<file path="src/rtl/lsu_mem_master_if.sv">
// CPU-side request/response bus and word-wide RAM bus used by lsu_mem_master.
// The LSU is the slave on the request bus and the master on the RAM bus.
interface lsu_req_if #(
    parameter int ADDR_W = 32
) ();
    logic              req_valid;
    logic              req_ready;
    logic              req_we;
    logic [1:0]        req_size;
    logic              req_unsigned;
    logic [ADDR_W-1:0] req_addr;
    logic [31:0]       req_wdata;
    logic              resp_valid;
    logic [31:0]       resp_rdata;
    logic              resp_err;

    modport master (
        output req_valid, req_we, req_size, req_unsigned, req_addr, req_wdata,
        input  req_ready, resp_valid, resp_rdata, resp_err
    );

    modport slave (
        input  req_valid, req_we, req_size, req_unsigned, req_addr, req_wdata,
        output req_ready, resp_valid, resp_rdata, resp_err
    );
endinterface

interface lsu_mem_if ();
    logic [31:0] mem_addr;
    logic        mem_read;
    logic        mem_write;
    logic [31:0] mem_wdata;
    logic [31:0] mem_rdata;

    modport master (
        output mem_addr, mem_read, mem_write, mem_wdata,
        input  mem_rdata
    );

    modport slave (
        input  mem_addr, mem_read, mem_write, mem_wdata,
        output mem_rdata
    );
endinterface

</file>
<file path="src/rtl/lsu_mem_master.sv">
// Load/store unit front end for a word-wide RAM without byte enables.
// Sub-word stores are done as read-modify-write; loads are lane-selected and extended.
module lsu_mem_master #(
    parameter int ADDR_W = 32
) (
    input  logic      clk,
    input  logic      rst_n,
    lsu_req_if.slave  req,
    lsu_mem_if.master mem
);
    typedef enum logic [2:0] {IDLE, RD, RD_WAIT, RMW_RD, RMW_MRG, WR} state_t;

    state_t      state_q, state_d;
    logic [31:0] addr_q, addr_d;
    logic [1:0]  size_q, size_d;
    logic        uns_q, uns_d;
    logic [31:0] wdata_q, wdata_d;
    logic        resp_valid_q, resp_valid_d;
    logic        resp_err_q, resp_err_d;
    logic [31:0] resp_rdata_q, resp_rdata_d;

    logic [31:0] req_addr_ext;
    logic        req_misaligned;
    logic [31:0] rd_shifted;
    logic [31:0] load_data;
    logic [31:0] merged;
    logic [3:0]  lane_sel;

    assign req_addr_ext = 32'(req.req_addr);

    always_comb begin
        case (req.req_size)
            2'b00:   req_misaligned = 1'b0;
            2'b01:   req_misaligned = req_addr_ext[0];
            2'b10:   req_misaligned = |req_addr_ext[1:0];
            default: req_misaligned = 1'b1;
        endcase
    end

    // Bring the addressed byte/halfword down to bit 0 before extending.
    assign rd_shifted = mem.mem_rdata >> {addr_q[1:0], 3'b000};

    always_comb begin
        case (size_q)
            2'b00:   load_data = uns_q ? {24'd0, rd_shifted[7:0]}
                                       : {{24{rd_shifted[7]}}, rd_shifted[7:0]};
            2'b01:   load_data = uns_q ? {16'd0, rd_shifted[15:0]}
                                       : {{16{rd_shifted[15]}}, rd_shifted[15:0]};
            default: load_data = mem.mem_rdata;
        endcase
    end

    // Per byte lane: keep the RAM byte unless the store targets this lane.
    for (genvar gi = 0; gi < 4; gi++) begin : g_lane
        localparam logic [1:0] LANE = 2'(gi);
        assign lane_sel[gi] = (size_q == 2'b00) ? (addr_q[1:0] == LANE)
                                                : (addr_q[1] == LANE[1]);
        assign merged[8*gi +: 8] = !lane_sel[gi]      ? mem.mem_rdata[8*gi +: 8]
                                 : (size_q == 2'b00) ? wdata_q[7:0]
                                                     : wdata_q[8*(gi%2) +: 8];
    end

    always_comb begin
        state_d      = state_q;
        addr_d       = addr_q;
        size_d       = size_q;
        uns_d        = uns_q;
        wdata_d      = wdata_q;
        resp_valid_d = 1'b0;
        resp_err_d   = 1'b0;
        resp_rdata_d = 32'd0;
        case (state_q)
            IDLE: begin
                if (req.req_valid) begin
                    addr_d  = req_addr_ext;
                    size_d  = req.req_size;
                    uns_d   = req.req_unsigned;
                    wdata_d = req.req_wdata;
                    if (req_misaligned) begin
                        resp_valid_d = 1'b1;
                        resp_err_d   = 1'b1;
                    end else if (!req.req_we) begin
                        state_d = RD;
                    end else if (req.req_size == 2'b10) begin
                        state_d = WR;
                    end else begin
                        state_d = RMW_RD;
                    end
                end
            end
            RD:      state_d = RD_WAIT;
            RD_WAIT: begin
                state_d      = IDLE;
                resp_valid_d = 1'b1;
                resp_rdata_d = load_data;
            end
            RMW_RD:  state_d = RMW_MRG;
            RMW_MRG: begin
                state_d = WR;
                wdata_d = merged;
            end
            WR: begin
                state_d      = IDLE;
                resp_valid_d = 1'b1;
            end
            default: state_d = IDLE;
        endcase
    end

    always_ff @(posedge clk or negedge rst_n) begin
        if (!rst_n) begin
            state_q      <= IDLE;
            addr_q       <= 32'd0;
            size_q       <= 2'd0;
            uns_q        <= 1'b0;
            wdata_q      <= 32'd0;
            resp_valid_q <= 1'b0;
            resp_err_q   <= 1'b0;
            resp_rdata_q <= 32'd0;
        end else begin
            state_q      <= state_d;
            addr_q       <= addr_d;
            size_q       <= size_d;
            uns_q        <= uns_d;
            wdata_q      <= wdata_d;
            resp_valid_q <= resp_valid_d;
            resp_err_q   <= resp_err_d;
            resp_rdata_q <= resp_rdata_d;
        end
    end

    assign req.req_ready  = (state_q == IDLE);
    assign req.resp_valid = resp_valid_q;
    assign req.resp_err   = resp_err_q;
    assign req.resp_rdata = resp_rdata_q;

    // RAM strobes come from the registered state alone, so they are glitch-free.
    assign mem.mem_read  = (state_q == RD) || (state_q == RMW_RD);
    assign mem.mem_write = (state_q == WR);
    assign mem.mem_addr  = (state_q == IDLE) ? 32'd0 : {addr_q[31:2], 2'b00};
    assign mem.mem_wdata = (state_q == WR) ? wdata_q : 32'd0;
endmodule

</file>
<file path="src/flat_wrapper.sv">
// flat-port wrapper written by rule: the top's interface ports become plain ports
module lsu_mem_master_flat 
#(
    parameter int ADDR_W = 32
)
  (clk, rst_n, req_req_valid, req_req_we, req_req_size, req_req_unsigned, req_req_addr, req_req_wdata, req_req_ready, req_resp_valid, req_resp_rdata, req_resp_err, mem_mem_addr, mem_mem_read, mem_mem_write, mem_mem_wdata, mem_mem_rdata);
  lsu_req_if #(.ADDR_W(ADDR_W)) req_i ();
  lsu_mem_if mem_i ();
  input  logic clk;
  input  logic rst_n;
  input wire logic [$bits(req_i.req_valid)-1:0] req_req_valid;
  input wire logic [$bits(req_i.req_we)-1:0] req_req_we;
  input wire logic [$bits(req_i.req_size)-1:0] req_req_size;
  input wire logic [$bits(req_i.req_unsigned)-1:0] req_req_unsigned;
  input wire logic [$bits(req_i.req_addr)-1:0] req_req_addr;
  input wire logic [$bits(req_i.req_wdata)-1:0] req_req_wdata;
  output wire logic [$bits(req_i.req_ready)-1:0] req_req_ready;
  output wire logic [$bits(req_i.resp_valid)-1:0] req_resp_valid;
  output wire logic [$bits(req_i.resp_rdata)-1:0] req_resp_rdata;
  output wire logic [$bits(req_i.resp_err)-1:0] req_resp_err;
  output wire logic [$bits(mem_i.mem_addr)-1:0] mem_mem_addr;
  output wire logic [$bits(mem_i.mem_read)-1:0] mem_mem_read;
  output wire logic [$bits(mem_i.mem_write)-1:0] mem_mem_write;
  output wire logic [$bits(mem_i.mem_wdata)-1:0] mem_mem_wdata;
  input wire logic [$bits(mem_i.mem_rdata)-1:0] mem_mem_rdata;
  assign req_i.req_valid = req_req_valid;
  assign req_i.req_we = req_req_we;
  assign req_i.req_size = req_req_size;
  assign req_i.req_unsigned = req_req_unsigned;
  assign req_i.req_addr = req_req_addr;
  assign req_i.req_wdata = req_req_wdata;
  assign req_req_ready = req_i.req_ready;
  assign req_resp_valid = req_i.resp_valid;
  assign req_resp_rdata = req_i.resp_rdata;
  assign req_resp_err = req_i.resp_err;
  assign mem_mem_addr = mem_i.mem_addr;
  assign mem_mem_read = mem_i.mem_read;
  assign mem_mem_write = mem_i.mem_write;
  assign mem_mem_wdata = mem_i.mem_wdata;
  assign mem_i.mem_rdata = mem_mem_rdata;
  lsu_mem_master #(.ADDR_W(ADDR_W)) u_core (.clk(clk), .rst_n(rst_n), .req(req_i), .mem(mem_i));
endmodule
</file>
<file path="config.mk">
export PLATFORM = ihp-sg13g2
export DESIGN_NAME = lsu_mem_master_flat
export DESIGN_NICKNAME = d
export VERILOG_FILES = /design/src/rtl/lsu_mem_master_if.sv /design/src/rtl/lsu_mem_master.sv /design/src/flat_wrapper.sv
export SDC_FILE = /design/constraint.sdc
export NUM_CORES = 1
export LEC_CHECK = 0
export ABC_CLOCK_PERIOD_IN_PS = 1000
export BUFFER_PORTS_ARGS = -buffer_cell sg13g2_buf_2
export CAP_MARGIN = 5
export CORE_MARGIN = 20
export CORE_UTILIZATION = 40
export DETAILED_ROUTE_END_ITERATION = 8
export PLACE_DENSITY_LB_ADDON = 0.12
export SKIP_CTS_REPAIR_TIMING = 1
export SYNTH_ARGS = -nofsm -noshare
export SYNTH_HDL_FRONTEND = slang
export SYNTH_SLANG_ARGS = --single-unit
</file>
<file path="constraint.sdc">
create_clock -name clk -period 1 [get_ports clk]
set_input_delay 0.15 -clock clk [delete_from_list [all_inputs] [get_ports clk]]
set_output_delay 0.15 -clock clk [all_outputs]
set_load 0.005 [all_outputs]
</file>
# [After elaboration in Yosys (flattened, before gate mapping)]
# Cells that the tools add are included.
[word_totals] regBits=104 input_bits=103 out_inout_bits=101 elab_cells=64
[op_classes] eq_ne=14 shifts=1 mux=27 bitwise=1 n_reduce_logical=12
[ops] operator="$mux W32" n=6
[ops] operator="$pmux W32 S2" n=2
[ops] operator="$mux W8" n=5
[ops] operator="$shr A32 B5 Y16" n=1
[ops] operator="$mux W3" n=4
[ops] operator="$pmux W3 S4" n=1
[ops] operator="$mux W1" n=7
[ops] operator="$eq A2 B1 Y1 const B" n=3
[ops] operator="$eq A2 B2 Y1 const B" n=3
[ops] operator="$eq A3 B2 Y1 const B" n=2
[ops] operator="$eq A3 B3 Y1 const B" n=2
[ops] operator="$logic_not A2 Y1" n=3
[ops] operator="$ne A2 B2 Y1 const B" n=3
[ops] operator="$reduce_and A2 Y1" n=3
[ops] operator="$reduce_or A2 Y1" n=2
[ops] operator="$eq A3 B1 Y1 const B" n=1
[ops] operator="$logic_not A3 Y1" n=1
[ops] operator="$pmux W1 S3" n=1
[ops] operator="$reduce_and A3 Y1" n=1
[ops] operator="$pmux W1 S2" n=1
[ops] operator="$reduce_bool A2 Y1" n=1
[ops] operator="$logic_or A1 B1 Y1" n=1
[ops] operator="$not A1 Y1" n=1

# [Depth between registers and ports, before layout]
# Gate-level depths: netlist of the first run.
[depth] word_depth=6 mapped_depth=8 depth_no_buf=4

# [Worst setup path after synthesis of the first run]
# Ideal clock, no wire load.
[synth_timing] kind="flip-flop to flip-flop" startpoint="register u_core.state_q[0]" endpoint="register u_core.wdata_q[0]" setup_time_ns=0.138 arrival_ns=0.885 t_required_ns=0.862 setup_slack_ns=-0.023 path_stages_with_launch=9 n_path_buf=4 period_less_slack_ns=1.023 cell_sequence="dfrbpq_1 buf_8 nor2_1 buf_2 o21ai_1 buf_4 a21o_1 buf_2 a221oi_1"
[synth_between] elab_chain_cells=3 elab_cells_between_ends=7 classes_between="3 x eq/ne; 1 x mux; 3 x reduce/logical"
[synth_rtl] element="from (decl)" line="lsu_mem_master.sv:13" source="state_t state_q, state_d;"
[synth_rtl] element="from (signal assigned)" line="lsu_mem_master.sv:121" source="state_q <= state_d;"
[synth_rtl] element="$eq A3 B3 Y1 / $logic_not A3 Y1 (equally long branches)" line="lsu_mem_master.sv:72" source="case (state_q)"
[synth_rtl] element="$ne A2 B2 Y1 (no line) / $reduce_bool A2 Y1 (equally long branches)"
[synth_rtl] element="$reduce_and A3 Y1 (no line)"
[synth_rtl] element="to (signal assigned)" line="lsu_mem_master.sv:125" source="wdata_q <= wdata_d;"
[synth_rtl] element="to (decl)" line="lsu_mem_master.sv:17" source="logic [31:0] wdata_q, wdata_d;"
# Several ways; a longest one is shown, not always the timed one.
# A chain may end at the register's enable or synchronous reset.

# [Final worst setup path of the first run]
[layout_timing] startpoint="register u_core.state_q[2]" endpoint="output mem_mem_wdata[28]"
[layout_between] elab_chain_cells=2
[layout_rtl] element="$eq A3 B3 Y1" line="lsu_mem_master.sv:141" source="assign mem.mem_wdata = (state_q == WR) ? wdata_q : 32'd0;"
[layout_rtl] element="$mux W32" line="lsu_mem_master.sv:141"
[layout_rtl] element="to (decl)" line="flat_wrapper.sv:24" source="output wire logic [$bits(mem_i.mem_wdata)-1:0] mem_mem_wdata;"
# No other way between the ends.

==> impl_results.md, run 1 <==
* WL Metal2 at 14.8 mm
* Final WS setup at -0.233 ns
* Fin Clk Skew at ~0.014 ns
* Port-buffer cells at between 200 and 250
* Chip height at approximately 200 um
* LEAKAGE at 748 nW
* Number of tapcells at 0
* Clk sinks at around 100
* Routed length on Metal3 at 13.4 mm
* Achievable frequency at 811 MHz
* CP max-delay cell: dfrbpq_2
* Least-Margin Pin Slew at 0.287 ns
* Hold WS at between 0.02 and 0.03 ns
* Most frequent cells in the layout: buf_2, dfrbpq_1, buf_1, mux2_1, inv_1
* Clock H-tree levels at 4
* CP top delay family: buffers and inverters
* Yosys cell types at 27
* Vias in the first global route at between 5k and 6k
* Clock Latency Late Sink at 0.31 ns
* GRT overflow at 0
* VDD IR-drop max at 0.0205 V
* Highest Signal Layer: Metal5
* Ant diodes at 0
* HP Class: input pin to flop
* Row Count at between 40 and 50
* Worst Path Arrival at 1.08 ns
* Final Critical Period at 1.23 ns
* GRT Total Usage at 0.0919
* Clock transition at the registers of the reported paths at 0.03 ns
* Commonest non-fill, non-tap cell in the layout: buf_2
* Crit-path max FO at 7
* CTS tree: done
* Initial DRC count at 222
* Syn Std Cell Area at 0.0102 mm^2
* Initial antenna violation count at 0
* Buf+Inv Stages, Crit Path at 4
* CTS buffer count at 17
* GPL Wtd Cong at ~0.57
* RSZ-0062 raised after global routing: true
* Worst hold endpoint: u_core.wdata_q[4]$_DFFE_PN0P_
* Vias post-DR at approximately 5.4k
* Worst EP required at 0.85 ns
* Flop-to-flop setup slack at -0.10 ns
* Clock Tree Buf Depth at 2
* Hold path start: req_req_wdata[4]
* # DRC at 0
* Worst r2r src: u_core.size_q[0]$_DFFE_PN0P_
* Setup slack at placement at -0.124 ns
* Root Buffer: buf_8
* Failing checks: max-fanout violations, negative setup slack
* R2r endpoint: u_core.req.resp_rdata[23]$_DFF_PN0_
* Initial DRT Pass Iterations at 5
* Average vias per placed instance at 5.77
* Share of the synthesized area in the top cell type at 0.498
* Sequential cell area fraction in the yosys report at 0.498
* DP HPWL at 23.4 mm
* Chip width at 200 um
* Max-fanout violation count at 1
* Yosys reg bits at 104
* Starting density of the core at 0.415
* Cell depth of the worst flop-to-flop path at 6
* Critical Path Start: u_core.state_q[2]$_DFFE_PN0P_
* Die ar. at 0.0400 mm^2
* Design Power at 22.4 mW
* Fraction of layout cells with a size suffix above 1 at 0.379
* CP most frequent cell: buf_8
* Critical path startpoint category: flop
* Post-DR wirelength/cell at 30.8 um
* Mapped Avg Cell Area at 17.3 um^2
* Metal4 WL post-DR at 796 um
* Yosys top cell by area: dfrbpq_1
* # nets final at just over 1k
* Setup TNS at -15.80 ns
* Max cap viols at 0
* Core Area at 0.0247 mm^2
* Sequence of cells on the critical path: inv_2, nor3_2, buf_8, buf_8, and2_1, buf_2
* Gate Count Post-Synth at 592
* # IOs at a little over 200
* Power Dens Cells at 1520 mW/mm^2
* Yosys synthesis warning count at 1
* DRT Wirelength at 29.0 mm
* Hold Path Depth at 3
* Status: finished, violations left
* Final Hold Viols at 0
* Largest net degree at the start of global routing at 17
* Post-route ant nets at 0
* Area grow syn2layout at 43.8%
* CP endpoint kind: output pin
* Rel. slew slack at 0.886
* Final period utilization at 1.23
* WS Path Type: flop to output pin
* Global-route wire length before repair at around 40 mm
* Slew Limit Fails at 0
* Final setup viols at 144
* Synth top area cells: dfrbpq_1, mux2_1, a221oi_1
* Largest stage delay, worst path at around 0.21 ns
[cell usage after synthesis]
cell type,n
buf_1,18
buf_2,23
nand2_1,12
nor2b_1,42
a22oi_1,14
or3_1,9
nor2_2,2
nand2_2,2
a21oi_1,41
or2_1,9
dfrbpq_1,104
buf_4,9
nand3_1,12
and2_1,20
buf_8,3
nor3_1,21
nor2_1,37
nor3_2,1
o21ai_1,20
tielo,1
mux4_1,2
nand2b_1,32
nand3b_1,1
a221oi_1,32
inv_1,47
a21o_1,18
mux2_1,60
[metrics by stage]
step                instances   util  area [um^2]
floorplan                 593      -        10300
global placement          873  0.517        12800
detailed placement        873  0.517        12800
CTS                       898  0.549        13600
global route              942  0.596        14700
finish                    942  0.596        14700
[registers in the layout, indices dropped and copies added, names as in the netlist]
| register | cells |
|---|---|
| u_core.state_q | 3 |
| u_core.req.resp_rdata | 32 |
| u_core.uns_q | 1 |
| u_core.addr_q | 32 |
| u_core.req.resp_valid | 1 |
| u_core.wdata_q | 32 |
| u_core.req.resp_err | 1 |
| u_core.size_q | 2 |
[layout make-up]
type,instances,area (um^2)
tie,2,14.5
clock buffer,17,749
fill,1290,9970
timing repair buffer,377,3980
sequential,104,5100
clock inverter,8,43.5
multi-input combinational,387,4580
inverter,47,259
[power by group]
part | switching (mW) | total, mW | internal [mW]
registers | 0.627 | 8.81 | 8.19
clock network | 1.22 | 3.64 | 2.42
logic | 4.39 | 9.92 | 5.54
total | 6.23 | 22.4 | 16.1
[how the worst max path moves through the flow]
stage,end,slack (ns),cells past startpoint
3_3_place_gp,u_core.wdata_q[13]$_DFFE_PN0P_,-0.11,5
5_1_grt,mem_mem_wdata[25],-0.29,6
4_1_cts,mem_mem_addr[13],-0.41,5
2_1_floorplan,u_core.addr_q[11]$_DFFE_PN0P_,0.005,6
6_report,mem_mem_wdata[28],-0.23,6
3_5_place_dp,u_core.wdata_q[26]$_DFFE_PN0P_,-0.12,7
[layer usage]
layer   up-vias  track usage
Metal5        -            0
Metal4        2      0.00134
Metal3      115        0.155
Metal2     2513        0.218
Metal1     2804            -
[worst reg2reg max path: cells and delay by family (launching register included)]
kind,cells,stage delay [ns]
buffers and inverters,3,0.31
AO/OA/AOI/OAI,2,0.28
flip-flops,1,0.20
multiplexers,1,0.20
[logic make-up after synthesis]
kind of cell    Yosys count  share of synthesized area
compound gates          125                      0.137
buf+inv                 100                     0.0778
flops                   104                      0.498
mux                      62                      0.114
other cells               1                   0.000709
simple gates            200                      0.173
Power figures use the tool's default switching activity.
==> run 2: changes to the inputs <==
--- a/config.mk
+++ b/config.mk
@@ -10,8 +10,9 @@
 export CAP_MARGIN = 5
 export CORE_MARGIN = 20
 export CORE_UTILIZATION = 40
+export CTS_BUF_LIST = sg13g2_buf_8 sg13g2_buf_16
 export DETAILED_ROUTE_END_ITERATION = 8
-export PLACE_DENSITY_LB_ADDON = 0.12
+export PLACE_DENSITY = 0.77
 export SKIP_CTS_REPAIR_TIMING = 1
 export SYNTH_ARGS = -nofsm -noshare
 export SYNTH_HDL_FRONTEND = slang
==> impl_results.md, run 2 (synthesis gave the netlist of run 1 again) <==
* GRT overflow at 0
* GPL Wtd Cong at 0.567
* Final setup viols at about 150
* Metal3 usage at 0.160
* Ant diodes at 0
* Die ar. at approximately 0.040 mm^2
* Number of tapcells at 0
* Rel. slew slack at 0.899
* Average vias per placed instance at 5.94
* Max-fanout violation count at 1
* Row Count at 41
* Clock H-tree levels at 4
* Fin Clk Skew at approximately 0.02 ns
* Final Hold Viols at 0
* Hold Path Depth at 3
* Vias in the first global route at 5522
* Clock Latency Late Sink at around 0.31 ns
* Slew Limit Fails at 0
* Max cap viols at 0
* Root Buffer: buf_8
* Hold path start: req_req_wdata[5]
* VDD IR-drop max at around 0.039 V
* Port-buffer cells at roughly 200
* DP HPWL at 23.0 mm
* Area grow syn2layout at 44.4%
* Flop-to-flop setup slack at -0.10 ns
* GRT Total Usage at 0.0896
* Most frequent cells in the layout: buf_2, dfrbpq_1, buf_1, mux2_1, inv_1
* Fraction of layout cells with a size suffix above 1 at 0.412
* LEAKAGE at 757 nW
* Critical path startpoint category: flop
* Hold WS at 0.0368 ns
* Clock transition at the registers of the reported paths at about 0.03 ns
* Busiest grt layer: Metal2
* Largest stage delay, worst path at 0.20 ns
* DRT Wirelength at about 30 mm
* Critical Path Stages at 6
* CP most frequent cell: buf_2
* CTS buffer count at 17
* CP top delay family: buffers and inverters
* Cell depth of the worst flop-to-flop path at 8
* Least-Margin Pin Slew at roughly 0.25 ns
* Initial antenna violation count at 0
* Global-route wire length before repair at ~39 mm
* GR Util Metal2 at 0.199
* FILL cells at 1235
* Vias post-DR at 5497
* GRT Metal4 Usage at 0.00302
* Worst r2r src: u_core.state_q[2]$_DFFE_PN0P_
* Dpl cells at 860
* Core Area at 0.0247 mm^2
* Power Dens Cells at 1560 mW/mm^2
* Post-DR wirelength/cell at 32.3 um
* # DRC at 0
* Clock Tree Buf Depth at 2
* Final WS setup at -0.281 ns
* Achievable frequency at about 800 MHz
* Chip width at ~200 um
* Worst hold endpoint: u_core.wdata_q[5]$_DFFE_PN0P_
* Chip height at 200 um
* Worst EP required at roughly 0.85 ns
* CTS tree: done
* Starting density of the core at 0.415
* Buf+Inv Stages, Crit Path at 4
* CP endpoint kind: output pin
* Clk sinks at 104
* Worst Path Arrival at 1.13 ns
* HP Class: input pin to flop
* Final period utilization at 1.28
* Initial DRT Pass Iterations at 4
* Commonest non-fill, non-tap cell in the layout: buf_2
* Crit-path max FO at 4
* RSZ-0062 raised after global routing: true
* Setup slack at placement at -0.164 ns
* # IOs at 204
* CP max-delay cell: dfrbpq_2
* Routed length on Metal3 at 14.1 mm
* Failing checks: max-fanout violations, negative setup slack
* # nets final at approximately 1k
* Final Critical Period at 1.28 ns
* Status: finished, violations left
* R2r endpoint: u_core.wdata_q[28]$_DFFE_PN0P_
* Post-route ant nets at 0
* Sequence of cells on the critical path: buf_1, nor3_2, buf_2, buf_2, and2_1, buf_2
* Largest net degree at the start of global routing at 17
* WL Metal2 at approximately 15 mm
* Metal4 WL post-DR at about 1.1 mm
* WS Path Type: flop to output pin
* Initial DRC count at between 300 and 400
* Non-Filler Instances at 925
[run 2: changes by cell type in the layout (fill, tap and decap cells not counted), sizes merged]
cell,delta
dlygate4sd3,-3
buf,-14
[run 2: layer usage]
| metal | up-vias | share of wire |
|---|---|---|
| Metal5 | - | 0 |
| Metal4 | 0 | 0.037 |
| Metal3 | 153 | 0.47 |
| Metal2 | 2565 | 0.49 |
| Metal1 | 2779 | - |
[run 2: where the power goes]
group / switching [mW] / internal [mW]
logic: 4.64 / 5.91
clock network: 1.24 / 2.42
registers: 0.656 / 8.19
[run 2: metrics by stage]
stage,util,TNS (ns),power [mW],cell area (um^2)
final,0.599,-17.10,23.1,14800
after global routing,0.599,-25.20,24.1,14800
after CTS,0.546,-28.67,20.6,13500
after detailed placement,0.513,-7.21,16.8,12700
after global placement,0.513,-4.15,16.6,12700
after floorplan,-,0,13.8,10300
[run 2: layout make-up]
type / count / area (um^2) / area share
Multi-Input combinational cell: 387 / 4640 / 0.314
Clock buffer: 17 / 749 / 0.0507
Tie cell: 2 / 14.5 / 0.000982
Sequential cell: 104 / 5100 / 0.345
Clock inverter: 8 / 43.5 / 0.00294
Timing Repair Buffer: 360 / 3970 / 0.269
Inverter: 47 / 265 / 0.0179
[run 2: worst max path at each step]
stage / slack [ns] / endpoint / from
after global placement: -0.12 / u_core.wdata_q[12]$_DFFE_PN0P_ / u_core.size_q[0]$_DFFE_PN0P_
after floorplan: 0.005 / u_core.addr_q[11]$_DFFE_PN0P_ / u_core.state_q[0]$_DFFE_PN0P_
final: -0.28 / mem_mem_wdata[19] / u_core.state_q[1]$_DFFE_PN0P_
after CTS: -0.42 / mem_mem_wdata[1] / u_core.state_q[0]$_DFFE_PN0P_
after detailed placement: -0.16 / u_core.wdata_q[12]$_DFFE_PN0P_ / u_core.size_q[0]$_DFFE_PN0P_
after global routing: -0.34 / mem_mem_wdata[30] / u_core.state_q[1]$_DFFE_PN0P_
[run 2: tightest hold or removal path, delay by kind of cell]
family	cells	cell delay (ns)
buf+inv	1	0.06
simple gates	1	0.06
compound gates	1	0.04
